<file path="src/rtl/majority_frame_collector_pkg.sv">
// ============================================================================
// Module      : majority_frame_collector_pkg
// Description : Shared constants and FILL/HOLD state encoding for the
//               serial-to-parallel frame collector.
// Revision    : 1.0 - initial release
// ============================================================================
`default_nettype none

package majority_frame_collector_pkg;

    localparam int unsigned C_SIZE_DEFAULT = 9;
    localparam int unsigned C_CNT_W        = 4;

    typedef enum logic [0:0] {
        ST_FILL = 1'b0,
        ST_HOLD = 1'b1
    } state_t;

endpackage

`default_nettype wire

</file>
<file path="src/rtl/majority_frame_collector_if.sv">
// ============================================================================
// Module      : majority_frame_collector_if
// Description : Serial-bit input handshake and frame output handshake bundle.
// Revision    : 1.0 - initial release
// ============================================================================
`default_nettype none

interface majority_frame_collector_if
    import majority_frame_collector_pkg::*;
#(
    parameter int unsigned SIZE = C_SIZE_DEFAULT
);

    logic               bit_in;
    logic               bit_valid;
    logic               bit_ready;
    logic               abort;
    logic [SIZE-1:0]    Data;
    logic               data_valid;
    logic               data_ready;
    logic [C_CNT_W-1:0] fill_count;

    modport master (
        output bit_in, bit_valid, abort, data_ready,
        input  bit_ready, Data, data_valid, fill_count
    );

    modport slave (
        input  bit_in, bit_valid, abort, data_ready,
        output bit_ready, Data, data_valid, fill_count
    );

endinterface

`default_nettype wire

</file>
<file path="src/rtl/majority_frame_collector.sv">
// ============================================================================
// Module      : majority_frame_collector
// Description : Collects SIZE serial bits (LSB first) into a frame and holds it
//               for the downstream majority voter until consumed or aborted.
// Revision    : 1.0 - initial release
// ============================================================================
`default_nettype none

module majority_frame_collector
    import majority_frame_collector_pkg::*;
#(
    parameter int unsigned SIZE = C_SIZE_DEFAULT
) (
    input  wire logic                 clk,
    input  wire logic                 rst_n,
    majority_frame_collector_if.slave bus
);

    if (SIZE < 1 || SIZE > 15) begin : g_size_check
        $error("majority_frame_collector: SIZE must be within 1..15");
    end

    state_t             state_q, state_d;
    logic [SIZE-1:0]    data_q, data_d;
    logic [C_CNT_W-1:0] fill_count_q, fill_count_d;

    always_ff @(posedge clk) begin
        if (!rst_n) begin
            state_q      <= ST_FILL;
            data_q       <= '0;
            fill_count_q <= '0;
        end else begin
            state_q      <= state_d;
            data_q       <= data_d;
            fill_count_q <= fill_count_d;
        end
    end

    always_comb begin
        state_d      = state_q;
        data_d       = data_q;
        fill_count_d = fill_count_q;

        if (bus.abort) begin
            state_d      = ST_FILL;
            data_d       = '0;
            fill_count_d = '0;
        end else begin
            case (state_q)
                ST_FILL: begin
                    if (bus.bit_valid) begin
                        // fill_count doubles as the write index of the next bit
                        for (int k = 0; k < SIZE; k++) begin
                            if (fill_count_q == C_CNT_W'(k)) begin
                                data_d[k] = bus.bit_in;
                            end
                        end
                        fill_count_d = fill_count_q + C_CNT_W'(1);
                        if (fill_count_q == C_CNT_W'(SIZE - 1)) begin
                            state_d = ST_HOLD;
                        end
                    end
                end
                ST_HOLD: begin
                    if (bus.data_ready) begin
                        state_d      = ST_FILL;
                        data_d       = '0;
                        fill_count_d = '0;
                    end
                end
                default: begin
                    state_d      = ST_FILL;
                    data_d       = '0;
                    fill_count_d = '0;
                end
            endcase
        end
    end

    assign bus.bit_ready  = (state_q == ST_FILL);
    assign bus.data_valid = (state_q == ST_HOLD);
    assign bus.Data       = data_q;
    assign bus.fill_count = fill_count_q;

endmodule

`default_nettype wire

</file>
<file path="src/flat_wrapper.sv">
// flat-port wrapper written by rule: the top's interface ports become plain ports
module majority_frame_collector_flat import majority_frame_collector_pkg::*;
#(
    parameter int unsigned SIZE = C_SIZE_DEFAULT
)
  (clk, rst_n, bus_bit_in, bus_bit_valid, bus_abort, bus_data_ready, bus_bit_ready, bus_Data, bus_data_valid, bus_fill_count);
  majority_frame_collector_if #(.SIZE(SIZE)) bus_i ();
  input  wire logic clk;
  input  wire logic rst_n;
  input wire logic [$bits(bus_i.bit_in)-1:0] bus_bit_in;
  input wire logic [$bits(bus_i.bit_valid)-1:0] bus_bit_valid;
  input wire logic [$bits(bus_i.abort)-1:0] bus_abort;
  input wire logic [$bits(bus_i.data_ready)-1:0] bus_data_ready;
  output wire logic [$bits(bus_i.bit_ready)-1:0] bus_bit_ready;
  output wire logic [$bits(bus_i.Data)-1:0] bus_Data;
  output wire logic [$bits(bus_i.data_valid)-1:0] bus_data_valid;
  output wire logic [$bits(bus_i.fill_count)-1:0] bus_fill_count;
  assign bus_i.bit_in = bus_bit_in;
  assign bus_i.bit_valid = bus_bit_valid;
  assign bus_i.abort = bus_abort;
  assign bus_i.data_ready = bus_data_ready;
  assign bus_bit_ready = bus_i.bit_ready;
  assign bus_Data = bus_i.Data;
  assign bus_data_valid = bus_i.data_valid;
  assign bus_fill_count = bus_i.fill_count;
  majority_frame_collector #(.SIZE(SIZE)) u_core (.clk(clk), .rst_n(rst_n), .bus(bus_i));
endmodule
</file>
<file path="config.mk">
export PLATFORM = ihp-sg13g2
export DESIGN_NAME = majority_frame_collector_flat
export DESIGN_NICKNAME = d
export VERILOG_FILES = /design/src/rtl/majority_frame_collector_pkg.sv /design/src/rtl/majority_frame_collector_if.sv /design/src/rtl/majority_frame_collector.sv /design/src/flat_wrapper.sv
export SDC_FILE = /design/constraint.sdc
export NUM_CORES = 1
export LEC_CHECK = 0
export BUFFER_PORTS_ARGS = -buffer_cell sg13g2_buf_2
export CORE_AREA = 20 20 83 86
export DETAILED_ROUTE_END_ITERATION = 8
export DIE_AREA = 0 0 103 106
export RECOVER_POWER = 50
export SLEW_MARGIN = 20
export SYNTH_ARGS = -nofsm -noshare
export SYNTH_HDL_FRONTEND = slang
export SYNTH_SLANG_ARGS = --single-unit
</file>
<file path="constraint.sdc">
create_clock -name clk -period 2.2 [get_ports clk]
set_clock_uncertainty 0.2 [all_clocks]
set_input_delay 0.33 -clock clk [delete_from_list [all_inputs] [get_ports clk]]
set_output_delay 0.33 -clock clk [all_outputs]
set_load 0.05 [all_outputs]
</file>
==> impl_metrics.ini <==
[outcome]
outcome = finished clean

[sta]
rsz0062_at_grt = false
setup_viol = 0
tightest_slew_ns = 0.2209
drv_fanout = 0
drv_slew = 0
hold_violations = 0
fin_setup_tns_ns = 0
period_share_pct = 65.82
relSlewSlack_pct = 91.19
fin_crit_ns = 1.448
clock.fmax_ghz = 0.6906

[layout]
insertedDiodeCount = 0
final_layout_size_suffix_gt1_share_pct = 9.756
final_area_mm2 = 0.001611
syn2layout_area_growth_pct = 20.65
num-fill-cells = 249
finalNetCount = 131

[floorplan]
io_pins = 21
core_region_area_mm2 = 0.003774
initial_core_util_pct = 35.38
die-area_mm2 = 0.01092
dieHeight_um = 106
row_count = 16
die_width_um = 103
taps = 0

[placed_design]
gp_congestion = 0.4938
io_buffers = 20
post_dp_cell_area_mm2 = 0.001609
dp_hpwl_um = 2176

[synthesis]
synth_seq_area_share_pct = 51.36
synth_top_cell_area_share_pct = 51.36
syn_inst = 87
synthTopCellsByArea = dfrbpq_1, a21oi_1, nand3_1, o21ai_1, nor2_1
synth_area_mm2 = 0.001335
yosys_warnings = 1
ys_ff_latch = 14
ys_types = 19
syn_avg_cell_area_um2 = 15.35
netlist.top_cell.by_area = dfrbpq_1

[cts]
postCtsHoldBufs = 0
cts_buffers = 3
htreeDepth = 1
cts.clk_slew.worst_paths_ns = 0.09
cts_tree = done
postCtsSetupBuffers = 0
clock_sinks = 14
clock_tree.root_cell = buf_2
postCtsResizedCells = 0
cts_buffer_depth = 2
clock_latency_ns = 0.18

[setup_path]
crit_family = buffers and inverters
cp-start-kind = register
cp.required_ns = 1.67
cpPeakStageDelay_ns = 0.28
crit_arrival_ns = 0.92
critPathKind = reg2out
slowest_stage = dfrbpq_1
crit_path_cell_trace = buf_1, inv_1, buf_2
end_kind = output pin
path_buf_inv = 3
worstPathMaxFanout = 8

[global_routing]
grt_pass1_wl_um = 4190
antenna_found_initial = 0
overflow = 0
grt_usage_pct = 3.526
grt_max_degree = 9
grt_pass1_vias = 704

[route]
wl_per_cell_um = 21.49
drt_pre_antenna_iters = 4
wl_metal2_um = 1523
drc = 0
vias_per_cell = 5.634
antenna_left = 0
drt_iter0_markers = 95
wl_metal4_um = 33
wl_metal3_um = 1086
vias = 693
routed_wl_um = 2643

[power_and_ir_drop]
total_power_mw = 0.4455
power_density_mw_per_mm2 = 276.5
ir_drop_mv = 0.8142
p_leak_nw = 137.0

[run]
max_cap_violations = 0

[hold_path]
min_path_type = reg2reg
-- cell usage after synthesis --
library cell,number
a21oi_1,15
and2_1,4
nor2b_1,3
inv_1,2
mux2_1,1
a21oi_2,1
nand3_1,11
o21ai_1,10
or2_1,2
nand2_1,5
buf_2,1
dfrbpq_1,14
tiehi,1
and3_1,1
buf_1,2
nand2b_1,2
nand4_1,2
nor2b_2,1
nor2_1,9
-- area by class of cell --
cell class              instances  area [µm²]  share of cell area [%]
flip-flops and latches         14       685.8                   42.57
multi-input cells              67       604.2                   37.50
repair buffers                 23       181.4                   11.26
tie cells                      14       101.6                   6.306
clock buffers                   3       27.22                   1.689
inverters                       2       10.89                  0.6757
-- power breakdown --
part	switching (mW)	internal, mW
combinational	0.0167	0.00708
clock	0.0506	0.0276
sequential	0.00140	0.342
total	0.0688	0.377
-- cells by family (layout without fill, tap and decap cells) --
group,count (synthesis),count (layout),share of synthesized area (%)
and+or+nand+nor,40,40,26.09
AOI/OAI and AO/OA,26,26,18.07
DFF,14,14,51.36
buffers and inverters,5,28,2.582
other,1,14,0.5435
muxes,1,1,1.359
-- per-layer routing --
layer	GRT usage [%]	part of all wire (%)
Metal3	4.707	41
Metal4	0	1.2
Metal2	10.25	58
Metal5	0	0
-- path summary, 6_finish.rpt --
check | start | end | slack [ns] | depth (start not counted)
min | u_core.bus.Data[6] | u_core.bus.Data[6] | 0.12 | 2
max reg2reg | u_core.bus.data_valid | u_core.bus.Data[8] | 0.90 | 5
max | u_core.bus.data_valid | bus_bit_ready | 0.75 | 3
min reg2reg | u_core.bus.Data[6] | u_core.bus.Data[6] | 0.12 | 2
-- state kept, by name, summed over array words and instances, names as in the netlist --
name / flops
u_core.bus.data_valid: 1
u_core.bus.Data: 9
u_core.bus.fill_count: 4
-- tightest hold or removal path, cell delays in order (launching register included) --
cell	delay [ns]
dfrbpq_1	0.19
o21ai_1	0.04
a21oi_1	0.05
-- stage by stage --
stage | setup WS (ns) | hold WS [ns] | utilization [%] | std cells
final | 0.7519 | 0.1161 | 42.69 | 123
after global routing | 0.6758 | 0.1434 | 42.69 | 123
after CTS | 0.7430 | 0.1217 | 43.37 | 123
after detailed placement | 0.7673 | 0.09883 | 42.64 | 120
after global placement | 0.7812 | 0.09700 | 42.64 | 120
after floorplan | 0.9190 | 0.2372 | - | 100
-- cell usage in the layout, fill, tap and decap left out --
master    instances
o21ai_1          10
or2_1             2
nor2_1            9
buf_2            11
a21oi_2           1
nand4_1           2
nand3_1          11
nor2b_1           4
dfrbpq_1         14
nand2b_1          2
mux2_1            1
and2_1            4
and3_1            1
a21oi_1          15
buf_1            15
tiehi            14
inv_1             2
nand2_1           5
Power figures use the tool's default switching activity.
